File: config.mk
export PLATFORM = asap7
export DESIGN_NAME = regfile_mem
export DESIGN_NICKNAME = d
export VERILOG_FILES = /design/src/rtl/regmem_pkg.sv /design/src/rtl/regmem_word.sv /design/src/rtl/regfile_mem.sv
export SDC_FILE = /design/constraint.sdc
export NUM_CORES = 1
export LEC_CHECK = 0
export BUFFER_PORTS_ARGS = -buffer_cell BUFx2_ASAP7_75t_R
export CAP_MARGIN = 20
export CORE_MARGIN = 3
export CORE_UTILIZATION = 35
export CORNER = TC
export DETAILED_ROUTE_END_ITERATION = 10
export PLACE_DENSITY = 0.53
export SYNTH_ARGS = -nofsm -noshare
export SYNTH_HDL_FRONTEND = slang
export SYNTH_SLANG_ARGS = --single-unit
File: constraint.sdc
# times in ps, capacitances in fF
create_clock -name clk -period 360 [get_ports clk]
set_clock_uncertainty 15 [all_clocks]
set_input_delay 36 -clock clk [delete_from_list [all_inputs] [get_ports clk]]
set_output_delay 36 -clock clk [all_outputs]
set_load 3 [all_outputs]
File: src/rtl/regmem_pkg.sv
// ---------------------------------------------------------------------------
// regmem_pkg
//   Shared definitions for the register-based memory regfile_mem.
//   - REGMEM_WIDTH / REGMEM_DEPTH : default word width and word count
//   - addr_ok()                   : true when an address selects a real word
// No ports (package).
// ---------------------------------------------------------------------------
package regmem_pkg;

    localparam int unsigned REGMEM_WIDTH = 8;
    localparam int unsigned REGMEM_DEPTH = 16;

    // DEPTH need not be a power of two, so an address that fits in AW bits
    // can still be past the last word.
    function automatic logic addr_ok(input logic [31:0] addr,
                                     input int unsigned depth);
        return (addr < depth);
    endfunction

endpackage : regmem_pkg

File: src/rtl/regmem_word.sv
// ---------------------------------------------------------------------------
// regmem_word
//   One WIDTH-bit storage word: a bank of enabled flip-flops with an
//   asynchronous active-low clear.
// Ports:
//   clk    in   1      rising-edge clock
//   rst_n  in   1      asynchronous active-low clear
//   en     in   1      load enable
//   d      in   WIDTH  data to load
//   q      out  WIDTH  stored word
// ---------------------------------------------------------------------------
module regmem_word
    import regmem_pkg::*;
#(
    parameter int unsigned WIDTH = REGMEM_WIDTH
) (
    input  logic             clk,
    input  logic             rst_n,
    input  logic             en,
    input  logic [WIDTH-1:0] d,
    output logic [WIDTH-1:0] q
);

    always_ff @(posedge clk or negedge rst_n) begin
        if (!rst_n) begin
            q <= '0;
        end else if (en) begin
            q <= d;
        end
    end

endmodule : regmem_word

File: src/rtl/regfile_mem.sv
// ---------------------------------------------------------------------------
// regfile_mem
//   DEPTH words of WIDTH bits built from regmem_word cells, with one
//   synchronous write port and one registered read port (latency 1).
//   Out-of-range accesses are flagged one cycle later on wr_err / rd_err.
//
// Configuration macro: RD_BYPASS_EN
//   defined   : same-cycle same-address read returns wr_data (write-first)
//   undefined : same-cycle same-address read returns the old word (read-first)
//   The array holds wr_data after the edge in both builds.
//
// Ports:
//   clk       in   1      rising-edge clock
//   rst_n     in   1      asynchronous active-low reset
//   wr_en     in   1      write strobe
//   wr_addr   in   AW     write word address
//   wr_data   in   WIDTH  write data
//   rd_en     in   1      read strobe
//   rd_addr   in   AW     read word address
//   rd_data   out  WIDTH  registered read data (holds while rd_en=0)
//   rd_valid  out  1      high for exactly the cycle after an accepted read
//   wr_err    out  1      last-cycle write address was >= DEPTH
//   rd_err    out  1      last-cycle read address was >= DEPTH
//
// Handshake: there is no ready. Every rd_en/wr_en sampled high on a rising
// edge is accepted on that edge; rd_valid marks the single cycle in which
// the matching rd_data is presented. Out-of-range reads still complete
// (rd_valid=1) with rd_data=0 and rd_err=1.
// ---------------------------------------------------------------------------
module regfile_mem
    import regmem_pkg::*;
#(
    parameter  int unsigned WIDTH = REGMEM_WIDTH,
    parameter  int unsigned DEPTH = REGMEM_DEPTH,
    localparam int unsigned AW    = $clog2(DEPTH)
) (
    input  logic             clk,
    input  logic             rst_n,
    input  logic             wr_en,
    input  logic [AW-1:0]    wr_addr,
    input  logic [WIDTH-1:0] wr_data,
    input  logic             rd_en,
    input  logic [AW-1:0]    rd_addr,
    output logic [WIDTH-1:0] rd_data,
    output logic             rd_valid,
    output logic             wr_err,
    output logic             rd_err
);

    logic [WIDTH-1:0] words [DEPTH];
    logic             wr_ok;
    logic             rd_ok;
    logic [WIDTH-1:0] rd_word;

    assign wr_ok = addr_ok(32'(wr_addr), DEPTH);
    assign rd_ok = addr_ok(32'(rd_addr), DEPTH);

    // Storage array: each word loads only when addressed by a write.
    for (genvar i = 0; i < DEPTH; i++) begin : g_word
        regmem_word #(
            .WIDTH (WIDTH)
        ) u_word (
            .clk   (clk),
            .rst_n (rst_n),
            .en    (wr_en && (wr_addr == AW'(i))),
            .d     (wr_data),
            .q     (words[i])
        );
    end

    // Read mux. An out-of-range address matches no word and yields zero,
    // which is the data returned for an erroneous read.
    always_comb begin
        rd_word = '0;
        for (int i = 0; i < DEPTH; i++) begin
            if (rd_addr == AW'(i)) begin
                rd_word = words[i];
            end
        end
`ifdef RD_BYPASS_EN
        // Write-first: forward the word being written this cycle.
        if (wr_en && wr_ok && rd_ok && (wr_addr == rd_addr)) begin
            rd_word = wr_data;
        end
`endif
    end

    // Read register and error flags.
    always_ff @(posedge clk or negedge rst_n) begin
        if (!rst_n) begin
            rd_data  <= '0;
            rd_valid <= 1'b0;
            rd_err   <= 1'b0;
            wr_err   <= 1'b0;
        end else begin
            if (rd_en) begin
                rd_data <= rd_word;
            end
            rd_valid <= rd_en;
            rd_err   <= rd_en && !rd_ok;
            wr_err   <= wr_en && !wr_ok;
        end
    end

endmodule : regfile_mem

File: asap7_excerpts/config.mk
# From asap7/config.mk (excerpt)
# A value set with ?= is a default, which the design's own settings replace.
export DONT_USE_CELLS          = *x1p*_ASAP7* *xp*_ASAP7*
export DONT_USE_CELLS          += SDF* ICG*
export MIN_ROUTING_LAYER       ?= M2
export MIN_CLK_ROUTING_LAYER   ?= M4
export MAX_ROUTING_LAYER       ?= M7
File: asap7_excerpts/tech.lef
# From asap7/lef/asap7_tech_1x_201209.lef (excerpt)
LAYER M1
  TYPE ROUTING ;
  DIRECTION VERTICAL ;
  PITCH 0.036 ;
  WIDTH 0.018 ;
END M1
LAYER M2
  TYPE ROUTING ;
  DIRECTION HORIZONTAL ;
  WIDTH 0.018 ;
  PITCH 0.045 0.036 ;
END M2
LAYER M3
  TYPE ROUTING ;
  DIRECTION VERTICAL ;
  PITCH 0.036 ;
  WIDTH 0.018 ;
END M3
LAYER M4
  TYPE ROUTING ;
  DIRECTION HORIZONTAL ;
  PITCH 0.048 ;
  WIDTH 0.024 ;
END M4
LAYER M5
  TYPE ROUTING ;
  DIRECTION VERTICAL ;
  PITCH 0.048 ;
  WIDTH 0.024 ;
END M5
LAYER M6
  TYPE ROUTING ;
  DIRECTION HORIZONTAL ;
  PITCH 0.064 ;
  WIDTH 0.032 ;
END M6
LAYER M7
  TYPE ROUTING ;
  DIRECTION VERTICAL ;
  PITCH 0.064 ;
  WIDTH 0.032 ;
  TYPE ROUTING ;
  DIRECTION VERTICAL ;
END M7
# From asap7/lef/asap7sc7p5t_28_R_1x_220121a.lef (excerpt)
SITE asap7sc7p5t
  CLASS CORE ;
  SIZE 0.054 BY 0.270 ;
END asap7sc7p5t
File: asap7_excerpts/setRC.tcl
# From asap7/setRC.tcl (excerpt)
# kohm/um and fF/um, for estimates until the routed wires are extracted.
set_layer_rc -layer M2 -resistance 4.62311E-02 -capacitance 1.84542E-01
set_layer_rc -layer M3 -resistance 3.63251E-02 -capacitance 1.53955E-01
set_layer_rc -layer M4 -resistance 2.03083E-02 -capacitance 1.89434E-01
set_layer_rc -layer M5 -resistance 1.93005E-02 -capacitance 1.71593E-01
set_layer_rc -layer M6 -resistance 1.18619E-02 -capacitance 1.76146E-01
set_layer_rc -layer M7 -resistance 1.25311E-02 -capacitance 1.47030E-01
set_wire_rc -signal -resistance 3.23151E-02 -capacitance 1.73323E-01
set_wire_rc -clock -resistance 5.13971E-02 -capacitance 1.44549E-01
File: asap7_excerpts/cells.lib
/* An excerpt, not the whole library; the values are those that the flow read. Cells: for some kinds
   of gate, the type with the most instances after synthesis (run 1). Some cells of the worst setup
   path after synthesis (run 1) are included. Some of that path's arcs have their delay table, in
   full. Where several tables fit an arc's edges, the slowest sets its delay; tables that set no
   delay on this path are left out. All files have the units and conditions of the first. Everything
   else is left out. */
/* asap7/lib/NLDM/asap7sc7p5t_INVBUF_RVT_TT_nldm_220122.lib.gz */
library (asap7sc7p5t_INVBUF_RVT_TT_nldm_211120) {
  delay_model : table_lookup;
  capacitive_load_unit (1,ff);
  leakage_power_unit : "1pW";
  time_unit : "1ps";
  voltage_unit : "1V";
  nom_temperature : 25;
  nom_voltage : 0.7;
  operating_conditions (PVT_0P7V_25C) {
    process : 1;
    temperature : 25;
    voltage : 0.7;
  }
  lu_table_template (delay_template_7x7_x1) {
    variable_1 : input_net_transition;
    variable_2 : total_output_net_capacitance;
  }
  cell (INVx3_ASAP7_75t_R) {
    area : 0.0729;
    pin (Y) {
      direction : output;
      function : "!A";
      timing () {
        related_pin : "A";
        timing_sense : negative_unate;
        timing_type : combinational;
        cell_fall (delay_template_7x7_x1) {
          index_1 ("5, 10, 20, 40, 80, 160, 320");
          index_2 ("1.44, 2.88, 5.76, 11.52, 23.04, 46.08, 92.16");
          values ( \
            "5.02483, 6.60537, 9.76791, 16.0529, 28.5313, 53.49, 103.442", \
            "6.43062, 8.34563, 11.4836, 17.7814, 30.2874, 55.1746, 105.261", \
            "8.38607, 10.9878, 14.9703, 21.4408, 33.7908, 58.6813, 108.671", \
            "10.9016, 14.5221, 19.9901, 28.1584, 40.9919, 65.9456, 115.663", \
            "14.0775, 19.1248, 26.7309, 38.0251, 54.6368, 79.9239, 129.536", \
            "18.0532, 24.9279, 35.4328, 51.2369, 74.2073, 107.778, 158.647", \
            "22.4354, 31.8208, 46.311, 68.1924, 99.9926, 145.174, 213.178" \
          );
        }
      }
    }
    pin (A) {
      direction : input;
      capacitance : 1.76686;
    }
  }
}
/* asap7/lib/NLDM/asap7sc7p5t_OA_RVT_TT_nldm_211120.lib.gz */
library (asap7sc7p5t_OA_RVT_TT_nldm_211120) {
  lu_table_template (delay_template_7x7_x1) {
    variable_1 : input_net_transition;
    variable_2 : total_output_net_capacitance;
  }
  cell (OA21x2_ASAP7_75t_R) {
    area : 0.10206;
    leakage_power () {
      value : 177.822;
    }
    pin (Y) {
      direction : output;
      function : "(A1 * B) + (A2 * B)";
      timing () {
        related_pin : "B";
        timing_sense : positive_unate;
        timing_type : combinational;
        when : "(A1 * !A2)";
        cell_rise (delay_template_7x7_x1) {
          index_1 ("5, 10, 20, 40, 80, 160, 320");
          index_2 ("1.44, 2.88, 5.76, 11.52, 23.04, 46.08, 92.16");
          values ( \
            "21.7928, 25.4705, 31.8497, 43.6419, 66.6094, 112.272, 203.448", \
            "22.9436, 26.6196, 33.0126, 44.8115, 67.7867, 113.45, 204.626", \
            "25.2324, 28.9025, 35.2839, 47.0827, 70.0692, 115.737, 206.917", \
            "29.2952, 33.0099, 39.4472, 51.2875, 74.2873, 119.955, 211.137", \
            "35.3927, 39.2085, 45.718, 57.6294, 80.7269, 126.425, 217.599", \
            "43.9124, 47.909, 54.5765, 66.5786, 89.7647, 135.739, 226.766", \
            "55.1543, 59.5648, 66.5564, 78.8002, 101.9, 147.681, 239.123" \
          );
        }
      }
    }
    pin (A1) {
      direction : input;
      capacitance : 0.554684;
    }
    pin (A2) {
      direction : input;
      capacitance : 0.584891;
    }
    pin (B) {
      direction : input;
      capacitance : 0.572654;
    }
  }
}
/* asap7/lib/NLDM/asap7sc7p5t_SEQ_RVT_TT_nldm_220123.lib */
library (asap7sc7p5t_SEQ_RVT_TT_nldm_220123) {
  cell (DFFASRHQNx1_ASAP7_75t_R) {
    area : 0.37908;
    leakage_power () {
      value : 288.555;
    }
    pin (QN) {
      direction : output;
      function : "IQN";
    }
    pin (CLK) {
      direction : input;
      capacitance : 0.462899;
    }
    pin (D) {
      direction : input;
      capacitance : 0.561679;
    }
    pin (RESETN) {
      direction : input;
      capacitance : 0.73979;
    }
    pin (SETN) {
      direction : input;
      capacitance : 1.07945;
    }
    ff (IQN,IQNN) {
      clear : "!SETN";
      clocked_on : "CLK";
      next_state : "!D";
      preset : "!RESETN";
    }
  }
}
/* asap7/lib/NLDM/asap7sc7p5t_SIMPLE_RVT_TT_nldm_211120.lib.gz */
library (asap7sc7p5t_SIMPLE_RVT_TT_nldm_211120) {
  cell (NAND2x1_ASAP7_75t_R) {
    area : 0.08748;
    leakage_power () {
      value : 91.2355;
    }
    pin (Y) {
      direction : output;
      function : "(!A) + (!B)";
    }
    pin (A) {
      direction : input;
      capacitance : 0.990183;
    }
    pin (B) {
      direction : input;
      capacitance : 0.990331;
    }
  }
}
# After elaboration in Yosys (flattened, before gate mapping)
# Cells that the tools add are included.
[totals]
out_inout_bits = 11
wordCells = 82
inputBits = 20
register_bits = 137
[op_classes]
n_eq_ne = 30
reduce_logical = 18
mux = 16
[ops]
columns = ["cell", "count"]
rows = [
  ["2-to-1 mux 8 bit", 16],
  ["equality test 4 bit, second input constant", 16],
  ["equality test 4 x 3 -> 1 bit, second input constant", 8],
  ["equality test 4 x 2 -> 1 bit, second input constant", 4],
  ["logical AND 1 bit", 16],
  ["equality test 4 x 1 -> 1 bit, second input constant", 2],
  ["zero test 4 bit", 2],
]

# Depth between registers and ports, before layout
# Gate-level depths: netlist (run 1).
[logic_depth]
word_depth = 17
depth_mapped = 8

# By module
# Synthesis (run 1) repeated with hierarchy kept, for this count alone.
[unflattened]
hier_cells = 830
hier_area_um2 = 114.497
[modules_own_cells]
columns = ["module", "seq_area_each_um2", "area_each_um2", "cells_per_inst", "n_inst"]
rows = [
  ["regmem_word", 3.033, 5.380, 35, 16],
  ["regfile_mem", 3.412, 28.416, 270, 1],
]

# Worst setup path before layout (run 1)
# No wires, ideal clock.
[synth_path]
path_type = "input-to-reg"
from = "in wr_addr[2]"
to = "reg g_word[14].u_word.q[5]"
setup_ps = 18.8
stages = 7
setup_slack_ps = 128.1
t_arrival_ps = 198.1
cell_sequence = "BUFx4f > INVx3 > OR5x1 > BUFx3 > BUFx2 > NAND2x1 > OA21x2"
[synth_via]
elab_chain_len = 2
[synth_rtl]
columns = ["item", "line_no", "rtl"]
rows = [
  ["start: declaration", "regfile_mem.sv:40", "input logic [AW-1:0] wr_addr,"],
  ["equality test 4 bit", "regfile_mem.sv:65", ".en (wr_en && (wr_addr == AW'(i))),"],
  ["logical AND 1 bit", "regfile_mem.sv:65", ""],
  ["end signal: assignment", "regmem_word.sv:26", "q <= '0;"],
  ["end signal: assignment", "regmem_word.sv:28", "q <= d;"],
  ["end: declaration", "regmem_word.sv:21", "output logic [WIDTH-1:0] q"],
]
# Every way passes these cells.
# A chain may end at the register's enable or synchronous reset.

# Worst setup path after layout (run 1)
[layout_path]
from = "in rd_addr[0]"
to = "reg rd_data[1]"
[layout_via]
elab_chain_len = 17
elab_cells_between_ends = 32
cone_classes = "eq/ne: 15; mux: 16; reduce/logical: 1"
[layout_rtl]
columns = ["item", "line_no", "rtl"]
rows = [
  ["start: declaration", "regfile_mem.sv:43", "input logic [AW-1:0] rd_addr,"],
  ["zero test 4 bit", "regfile_mem.sv:76", "if (rd_addr == AW'(i)) begin"],
  ["2-to-1 mux 8 bit (15 in a row)", "regfile_mem.sv:76", ""],
  ["2-to-1 mux 8 bit (*)", "regfile_mem.sv:76", ""],
  ["end signal: assignment", "regfile_mem.sv:97", "rd_data <= rd_word;"],
  ["end: declaration", "regfile_mem.sv:44", "output logic [WIDTH-1:0] rd_data,"],
]
# Mark *: on every way between the ends. The rest lies on a longest branch, timed or not.

# Cells and area after synthesis (run 1), for the excerpt's cell types
[synth_cell_usage]
columns = ["cell", "count", "area_um2"]
rows = [
  ["DFFASRHQNx1", 137, 51.934],
  ["NAND2x1", 100, 8.748],
  ["OA21x2", 88, 8.981],
  ["INVx3", 1, 0.073],
  ["types not in the excerpt (38)", 379, 39.118],
  ["total", 705, 108.854],
]

# Cell delays on the worst setup path before layout (run 1)
# No wires, ideal clock.
[synth_launch]
path_type = "input-to-reg"
input_arrival_ps = 36.0
[synth_arcs]
columns = ["cell", "arc", "edges", "in_slew_ps", "load_cap_fF", "arc_delay_ps", "out_arrival_ps"]
rows = [
  ["BUFx4f", "A -> Y", "rise -> rise", 0.0, 5.98, 18.2, 54.2],
  ["INVx3", "A -> Y", "rise -> fall", 17.1, 2.69, 9.9, 64.1],
  ["OR5x1", "A -> Y", "fall -> fall", 10.5, 0.63, 37.1, 101.2],
  ["BUFx3", "A -> Y", "fall -> fall", 15.5, 6.48, 27.1, 128.4],
  ["BUFx2", "A -> Y", "fall -> fall", 19.1, 6.66, 33.2, 161.6],
  ["NAND2x1", "B -> Y", "fall -> rise", 26.7, 0.57, 14.0, 175.6],
  ["OA21x2", "B -> Y", "rise -> rise", 17.9, 0.56, 22.5, 198.1],
]
[synth_capture]
t_arrival_ps = 198.1
t_required_ps = 326.2
setup_slack_ps = 128.1

==> impl_metrics.py, run 1 <==
metrics = {
    "timing": {
        "setup-tns-final_ps": 0,
        "slew_viol_final": 0,
        "fin_ws_ps": 103,
        "rsz0062_at_grt": "no",
        "period_needed_ps": 257,
        "fmaxAchievable_mhz": 3900,
        "setup_viol": 0,
        "worst_slew_margin_rel_pct": 12.5,
        "worstMarginPinSlew_ps": 280,
        "period_share_pct": 71.3,
        "finalHoldViolations": 0,
    },
    "grt": {
        "grt_max_degree": 137,
        "gr-usage-all-layers_pct": 5.60,
        "grt_pass1_wl_mm": 3.85,
        "grt_overflow": 0,
        "grt_pass1_vias": 6091,
    },
    "floorplanning": {
        "num_rows": 64,
        "die_area_um2": 559,
        "io_pins": 31,
        "start_util_pct": 35.8,
        "die_h_um": 23.6,
        "die_w_um": 23.6,
        "core_area_um2": 304,
    },
    "placement": {
        "port_buffers": 28,
        "placed_cell_area_um2": 115,
        "place_ws_ps": 26.9,
        "hpwl_mm": 1.80,
        "gp_congestion": 0.565,
    },
    "synth": {
        "synth_cell_types": 42,
        "synth_area_um2": 109,
        "yosysTopAreaCell": "DFFASRHQNx1",
        "avgSynthCellArea_um2": 0.154,
        "ys_seq_area_share_pct": 47.7,
        "synth_top_cells_by_area": "DFFASRHQNx1 (48%), OA21x2 (8.3%), NAND2x1 (8.0%)",
        "synth_top_area_share_pct": 47.7,
        "synth_cells": 705,
        "ys_warn_count": 1,
        "ys_ff_latch": 137,
    },
    "routing": {
        "vias_per_cell": 7.23,
        "vias": 7197,
        "dr.pass1.iters": 4,
        "wl_per_cell_um": 2.66,
        "drt-total-wl_mm": 2.65,
        "drt_iter0_markers": 170,
        "drc": 0,
        "ant_nets": 0,
    },
    "cells_and_area": {
        "fill_cells": 1534,
        "multiInputGateArea_um2": 49.3,
        "nets": 876,
        "diodes": 0,
        "finalInstanceArea_um2": 122,
        "drive_above_1_share_pct": 28.6,
        "layout.area.seq_um2": 51.9,
        "area_delta_synth_final_pct": 11.7,
        "postLayoutCoreUtil_pct": 40.0,
    },
    "power": {
        "seqPwrFrac_pct": 45.5,
        "comb_power_share_pct": 22.3,
        "powerDensity_mw_per_mm2": 11400,
        "clockPowerShare_pct": 32.2,
        "p_int_w": 0.000969,
        "ir_drop_mv": 3.59,
        "switchingPower_w": 0.000422,
        "power_w": 0.00139,
        "netSwitchingFraction_pct": 30.3,
        "p_leak_nw": 77.7,
    },
    "clocking": {
        "cts_root_buf": "BUFx4",
        "clockBufferDepth": 2,
        "htree_levels": 4,
        "holdBufCountCts": 17,
        "clkLatencyLatePin_ps": 86,
        "numCtsBuffers": 17,
        "ctsResizeCount": 0,
        "cts.sinks": 137,
        "cts_tree": "done",
        "path_clk_slew_ps": 16,
        "cts_setup_buffers": 0,
    },
    "critical_path": {
        "r2r_cells": 5,
        "critPathKind": "in -> reg",
        "cp-end-kind": "flip-flop",
        "reg2reg_slack_ps": 124,
        "worstPathArrival_ps": 312,
        "crit_path_start_kind": "input port",
        "cp.required_ps": 415,
        "worstPathMaxFanout": 17,
    },
    "run": {
        "maxCapViolCount": 0,
    },
    "status": {
        "status": "complete, no violations",
    },
    "min_path": {
        "hp-class": "in -> reg",
        "hold_path_depth": 4,
    },
}
-- synthesized netlist by cell type (all sizes together) --
library cell / number
OAI21: 8
NAND2: 102
OA21: 88
OR4: 8
INV: 27
AOI221: 4
TIEHI: 1
OR2: 12
NOR2: 57
AOI21: 13
AO21: 69
AND5: 1
OA211: 7
AOI22: 2
AO32: 5
AND4: 7
BUF: 59
OA222: 4
AO221: 1
OR5: 1
DFFASRHQN: 137
OAI22: 11
TIELO: 1
OA31: 16
OR3: 26
OA22: 6
AND2: 18
AND3: 11
AOI211: 2
AO31: 1
-- cells by family (layout without fill, tap and decap cells) --
group	after synthesis	count (layout)	share of synthesized area (%)
AOI/OAI and AO/OA	237	237	25.2
buffers and inverters	86	112	6.90
DFF	137	137	47.7
other	2	139	0.0804
and+or+nand+nor	243	243	20.2
-- through the flow --
stage / cells / hold WS, ps
detailed placement: 948 / 19.1
finish: 996 / 4.06
global route: 996 / 2.49
global placement: 948 / 19.2
CTS: 996 / 1.33
floorplan: 842 / -0.163
-- registers in the layout, indices dropped and copies added (netlist names) --
register and count:
g_word.u_word.q 128, rd_data 8, rd_valid 1
-- path summary, 6_finish.rpt --
path / start / to
setup / recovery: rd_addr[0] / rd_data[1]
hold / removal: wr_addr[3] / g_word[2].u_word.q[1]
setup reg to reg: g_word[3].u_word.q[5] / rd_data[5]
hold reg to reg: g_word[10].u_word.q[0] / g_word[10].u_word.q[0]
max in group asynchronous: rst_n / g_word[2].u_word.q[4]
min in group asynchronous: rst_n / rd_valid
-- cell usage in the layout, fill, tap and decap left out, drive strengths merged --
master / Yosys / routed
NOR2: 57 / 57
DFFASRHQN: 137 / 137
AOI21: 13 / 13
OR3: 26 / 26
AO221: 1 / 1
BUF: 59 / 77
OAI22: 11 / 11
AND2: 18 / 18
AND3: 11 / 11
OA21: 88 / 88
OR5: 1 / 1
OA31: 16 / 16
AND4: 7 / 7
TIEHI: 1 / 137
AOI211: 2 / 2
OAI21: 8 / 8
AND5: 1 / 1
OR2: 12 / 12
OR4: 8 / 8
OA211: 7 / 7
AOI221: 4 / 4
OA222: 4 / 4
AO32: 5 / 5
TIELO: 1 / 2
AOI22: 2 / 2
INV: 27 / 35
NAND2: 102 / 102
AO31: 1 / 1
AO21: 69 / 69
OA22: 6 / 6
-- power groups by stage --
stage | Clock [W] | Sequential [W] | Combinational [W]
after global placement | 0 | 0.000642 | 0.000303
after CTS | 0.000451 | 0.000632 | 0.000310
after global routing | 0.000467 | 0.000638 | 0.000326
final | 0.000448 | 0.000633 | 0.000310
after detailed placement | 0 | 0.000639 | 0.000307
after floorplan | 0 | 0.000620 | 0.000270
-- metal layers --
metal	GRT usage [%]	routed length [um]
M2	14.0	1180
M7	0	0
M4	1.91	197
M6	0	0
M3	10.4	1240
M5	0.958	39
-- worst max-delay path: stages --
cell      delay (ps)
BUFx2             37
INVx2             51
AND4x1            88
AOI221x1          30
OA31x2            36
OA31x2            24
-- area by class of cell --
class                   count  share of cell area, %
inverters                  27                   1.06
multi-input cells         480                   40.6
tie cells                 139                   5.00
well taps                 128                   3.07
clock buffers              23                   3.54
flip-flops and latches    137                   42.7
repair buffers             54                   3.47
clock inverters             8                  0.600
No activity file was read; power rests on OpenSTA's default activity.
==> run 2, diff against run 1 <==
--- a/config.mk
+++ b/config.mk
@@ -11,7 +11,7 @@
 export CORE_UTILIZATION = 35
 export CORNER = TC
 export DETAILED_ROUTE_END_ITERATION = 10
-export PLACE_DENSITY = 0.53
+export PLACE_DENSITY = 0.55
 export SYNTH_ARGS = -nofsm -noshare
 export SYNTH_HDL_FRONTEND = slang
 export SYNTH_SLANG_ARGS = --single-unit
==> constraint.sdc (replaced) <==
# times in ps, capacitances in fF
create_clock -name clk -period 220 [get_ports clk]
set_clock_uncertainty 15 [all_clocks]
set_input_delay 22 -clock clk [delete_from_list [all_inputs] [get_ports clk]]
set_output_delay 22 -clock clk [all_outputs]
set_load 3 [all_outputs]
==> run 2 against run 1 <==
Net effect: the flow now finishes with violations (negative setup slack); final cell count up 9.8%; non-clock buffer count increased by 97; total power grew 66%; routed wire length grew 0.79%; die area is the same; critical path depth is 4 lower; flip-flop and latch count stayed put; first-iteration DRC count down 6.5%; global-route usage grew 0.16 points; sequential share of layout area decreased by 3.3 points; largest power group unchanged.
==> impl_metrics.py, run 2 (same netlist as run 1, synthesis figures left out) <==
metrics = {
    "status": {
        "status": "complete, but fails checks",
        "violations": "negative setup slack",
    },
    "floorplanning": {
        "die_w_um": 23.6,
        "num_rows": 64,
        "core_area_um2": 304,
        "die_h_um": 23.6,
        "die_area_um2": 559,
        "start_util_pct": 35.8,
        "io_pins": 31,
    },
    "routing": {
        "dr_wl_m4_um": 207,
        "dr.pass1.iters": 4,
        "drc": 0,
        "routed-wl-m3_mm": 1.30,
        "route.layer.m2.wl_mm": 1.10,
        "drt_iter0_markers": 159,
        "ant_nets": 0,
        "drt-total-wl_mm": 2.68,
        "vias": 7612,
        "vias_per_cell": 6.96,
        "wl_per_cell_um": 2.45,
    },
    "placement": {
        "gp_congestion": 0.575,
        "port_buffers": 28,
        "hpwl_mm": 1.85,
        "placedCellCount": 1013,
    },
    "timing": {
        "fin_ws_ps": -11.0,
        "setup_viol": 13,
        "period_needed_ps": 231,
        "worstMarginPinSlew_ps": 147,
        "rsz0062_at_grt": "yes",
        "finalHoldViolations": 0,
        "slew_viol_final": 0,
        "fmaxAchievable_mhz": 4330,
        "period_share_pct": 105,
        "holdWs_ps": 5.48,
        "worst_slew_margin_rel_pct": 53.9,
    },
    "power": {
        "p_int_w": 0.00160,
        "powerDensity_mw_per_mm2": 17500,
        "comb_power_share_pct": 25.6,
        "switchingPower_w": 0.000712,
        "netSwitchingFraction_pct": 30.8,
        "seqPwrFrac_pct": 44.3,
        "ir_drop_mv": 5.38,
        "p_leak_nw": 94.8,
        "power_w": 0.00231,
        "clockPowerShare_pct": 30.1,
    },
    "clocking": {
        "clockBufferDepth": 2,
        "path_clk_slew_ps": 16,
        "clkLatencyLatePin_ps": 86,
        "cts_root_buf": "BUFx4",
        "htree_levels": 4,
        "numCtsBuffers": 17,
        "cts.sinks": 137,
        "cts_tree": "done",
    },
    "grt": {
        "gr-usage-all-layers_pct": 5.76,
        "grt_pass1_vias": 6555,
        "grt_pass1_wl_mm": 3.98,
        "grt_overflow": 0,
        "grt_max_degree": 54,
    },
    "cells_and_area": {
        "regMostFlops": "g_word.u_word.q",
        "stdcell_count": 1094,
        "largest_registers": "g_word.u_word.q x128, rd_data x8, rd_valid x1",
        "drive_above_1_share_pct": 35.8,
        "largest_reg_flops": 128,
        "layout_common_cells": "DFFASRHQNx1 (137), TIEHIx1 (137), NAND2x1 (100)",
        "diodes": 0,
        "nets": 973,
        "postLayoutCoreUtil_pct": 43.4,
        "area_delta_synth_final_pct": 21.2,
    },
    "critical_path": {
        "cp-end-kind": "output pin",
        "worstPathMaxFanout": 2,
        "crit_path_start_kind": "flip-flop",
        "cp.required_ps": 183,
        "worstPathArrival_ps": 194,
        "cpPeakStageDelay_ps": 71,
        "critPathKind": "reg -> out",
        "slowest_stage": "DFFASRHQNx1",
        "path_cells": "INVx1 > BUFx3",
    },
    "min_path": {
        "hp-class": "in -> reg",
    },
    "run": {
        "maxCapViolCount": 0,
    },
}
[run 2: cell count changes in the layout (fill, tap and decap cells not counted), sizes merged]
cell | before | now
BUF | 77 | 170
INV | 35 | 40
[run 2: layout make-up]
cell class / count / area, um^2
fill: 1539 / 172
sequential: 137 / 51.9
multi-input combinational: 480 / 49.3
timing repair buffer: 151 / 14.7
tie: 139 / 6.08
tap: 128 / 3.73
clock buffer: 19 / 3.62
inverter: 27 / 1.28
clock inverter: 13 / 1.18
[run 2: path summary, 6_finish.rpt]
kind / start / end / slack (ps) / cells past startpoint
max: rd_data[6] / rd_data[6] / -11 / 2
min: rd_en / rd_valid / 5 / 5
max reg2reg: g_word[3].u_word.q[4] / rd_data[4] / -9 / 5
min reg2reg: g_word[10].u_word.q[0] / g_word[10].u_word.q[0] / 43 / 1
max in group asynchronous: rst_n / g_word[2].u_word.q[4] / 55 / 6
min in group asynchronous: rst_n / rd_data[2] / 12 / 6
[run 2: timing repair]
item	in CTS	in global routing
pin swaps	15	4
resized for setup	8	1
setup endpoints to repair	14	16
setup buffers	9	6
hold endpoints to repair	272	0
hold buffers	34	0
[run 2: critical path: cells and delay by family (launching register included)]
family                 cells  cell delay [ps]
buffers and inverters      2               38
flip-flops                 1               71
[run 2: power by group through the flow]
stage | clock (W) | combinational (W) | sequential, W
5_1_grt | 0.000725 | 0.000622 | 0.00103
2_1_floorplan | 0 | 0.000442 | 0.00101
3_5_place_dp | 0 | 0.000552 | 0.00104
3_3_place_gp | 0 | 0.000546 | 0.00104
6_report | 0.000696 | 0.000592 | 0.00102
4_1_cts | 0.000704 | 0.000581 | 0.00102
[run 2: layer usage]
| layer | up-vias | part of all wire (%) | GRT usage [%] |
|---|---|---|---|
| M1 | 2782 | - | - |
| M2 | 4435 | 41 | 13.9 |
| M3 | 365 | 49 | 11.2 |
| M4 | 30 | 7.7 | 1.57 |
| M5 | 0 | 2.4 | 1.36 |
| M6 | 0 | 0 | 0 |
| M7 | - | 0 | 0 |
[run 2: per-stage QoR]
stage                     area [um^2]  setup TNS (ps)  setup slack [ps]
final                             132           -69.2             -11.0
after global routing              132            -180             -20.4
after CTS                         131            -102             -14.1
after detailed placement          123            -553             -44.7
after global placement            123            -487             -43.6
after floorplan                   115               0              2.05
==> run 3, diff against run 2 <==
--- a/config.mk
+++ b/config.mk
@@ -7,6 +7,7 @@
 export LEC_CHECK = 0
 export BUFFER_PORTS_ARGS = -buffer_cell BUFx2_ASAP7_75t_R
 export CAP_MARGIN = 20
+export CORE_ASPECT_RATIO = 2
 export CORE_MARGIN = 3
 export CORE_UTILIZATION = 35
 export CORNER = TC
==> run 3 against run 2 <==
Net effect: the flow still finishes with violations (negative setup slack); clock power rose by 39%; critical path depth rose by 3; design area rose by 3.0%; maximum frequency fell by 1.7%; largest cell class unchanged; sequential power barely moved; combinational power barely moved; die area rose by 2.3%; flip-flop and latch count did not move; non-clock buffer count rose by 8; worst hold slack got worse by 1.4 ps.
==> impl_metrics.py, run 3 (same netlist as run 1, synthesis figures left out) <==
metrics = {
    "routing": {
        "wl_per_cell_um": 2.50,
        "ant_nets": 0,
        "dr.pass1.iters": 4,
        "drt-total-wl_mm": 2.89,
        "drt_iter0_markers": 175,
        "vias_per_cell": 6.55,
        "drc": 0,
        "vias": 7576,
    },
    "status": {
        "violations": "negative setup slack",
        "status": "complete, but fails checks",
    },
    "clocking": {
        "htree_levels": 4,
        "cts_root_buf": "BUFx8",
        "path_clk_slew_ps": 13,
        "cts.sinks": 137,
        "clockBufferDepth": 2,
        "clkLatencyLatePin_ps": 82,
        "cts_tree": "done",
        "numCtsBuffers": 17,
    },
    "timing": {
        "period_share_pct": 107,
        "setup-tns-final_ps": -72.1,
        "fmaxAchievable_mhz": 4260,
        "worstMarginPinSlew_ps": 93.3,
        "worst_slew_margin_rel_pct": 70.8,
        "setup_viol": 7,
        "fin_ws_ps": -14.9,
        "finalHoldViolations": 0,
        "period_needed_ps": 235,
        "rsz0062_at_grt": "yes",
        "slew_viol_final": 0,
    },
    "power": {
        "ir_drop_mv": 7.17,
        "p_leak_nw": 98.6,
        "powerDensity_mw_per_mm2": 19000,
    },
    "floorplanning": {
        "io_pins": 31,
        "core_area_um2": 305,
        "die_area_um2": 571,
        "die_h_um": 30.9,
        "num_rows": 91,
        "die_w_um": 18.5,
        "start_util_pct": 35.7,
    },
    "critical_path": {
        "critPathKind": "reg -> reg",
        "cp-end-kind": "flip-flop",
        "cp.required_ps": 262,
        "crit_path_start_kind": "flip-flop",
        "worstPathArrival_ps": 277,
        "worstPathMaxFanout": 2,
    },
    "run": {
        "maxCapViolCount": 0,
    },
    "grt": {
        "grt_pass1_vias": 6771,
        "grt_max_degree": 34,
        "grt_overflow": 0,
        "grt_pass1_wl_mm": 4.22,
        "gr-usage-all-layers_pct": 6.11,
    },
    "cells_and_area": {
        "postLayoutCoreUtil_pct": 44.5,
        "diodes": 0,
        "layout_common_cells": "DFFASRHQNx1 (137), TIEHIx1 (137), NAND2x1 (100)",
        "finalInstanceArea_um2": 136,
        "area_delta_synth_final_pct": 24.7,
        "regMostFlops": "g_word.u_word.q",
        "largest_registers": "g_word.u_word.q x128, rd_data x8, rd_valid x1",
        "drive_above_1_share_pct": 36.3,
        "nets": 981,
        "fill_cells": 1560,
        "largest_reg_flops": 128,
    },
    "placement": {
        "hpwl_mm": 2.09,
        "gp_congestion": 0.611,
        "place_ws_ps": -58.8,
        "placed_cell_area_um2": 125,
        "port_buffers": 28,
    },
    "min_path": {
        "hp-class": "in -> reg",
    },
}
[run 3: changes by cell type in the layout (fill, tap and decap cells not counted), sizes merged]
cell	change
BUF	+10
INV	-2
[run 3: metrics by stage]
step	hold WS, ps	total power (W)	cells
global route	0.678	0.00266	1156
floorplan	-14.2	0.00146	842
finish	4.03	0.00259	1156
global placement	16.8	0.00159	1073
CTS	0.0758	0.00258	1151
detailed placement	16.7	0.00159	1073
[run 3: worst max-delay path, cell delays in order, from the launching register on]
cell and delay (ps):
DFFASRHQNx1 63, AND2x2 26, AO21x1 22, OA211x2 38
AOI22x1 17, OA31x2 29
[run 3: final timing paths]
check	start	end	slack [ps]	cells past startpoint
max	g_word[15].u_word.q[1]	rd_data[1]	-15	5
min in group asynchronous	rst_n	g_word[12].u_word.q[3]	18	6
min reg2reg	g_word[10].u_word.q[0]	g_word[10].u_word.q[0]	47	1
max in group asynchronous	rst_n	g_word[3].u_word.q[0]	75	7
max reg2reg	g_word[15].u_word.q[1]	rd_data[1]	-15	5
min	wr_addr[1]	g_word[2].u_word.q[0]	4	4
[run 3: timing repair]
item                                   4_1_cts  5_1_grt
gates cloned                                 0        0
hold buffers                                34        0
gates resized for setup                      2        5
setup endpoints to repair                   16       15
pin swaps                                   19        7
endpoints found under the hold margin      268        0
setup buffers                               12        5
[run 3: cell type report]
class	instances	area [um^2]	area share (%)
Timing Repair Buffer	159	14.8	10.9
Sequential cell	137	51.9	38.2
Inverter	27	1.28	0.945
Clock buffer	21	5.96	4.39
Tap cell	182	5.31	3.91
Tie cell	139	6.08	4.48
Clock inverter	11	1.06	0.784
Multi-Input combinational cell	480	49.3	36.3
[run 3: layer usage]
metal  GRT usage (%)  wire [um]  vias up
M4              1.72        183       43
M6                 0          0        0
M3              14.2       1650      313
M7                 0          0        -
M5              1.82         71        0
M2              11.5        983     4422
M1                 -          -     2798
[run 3: report_power, final]
| part | internal [W] | switching (W) |
|---|---|---|
| Sequential | 0.000891 | 0.000139 |
| Clock | 0.000598 | 0.000367 |
| Combinational | 0.000341 | 0.000250 |
| Total | 0.00183 | 0.000756 |
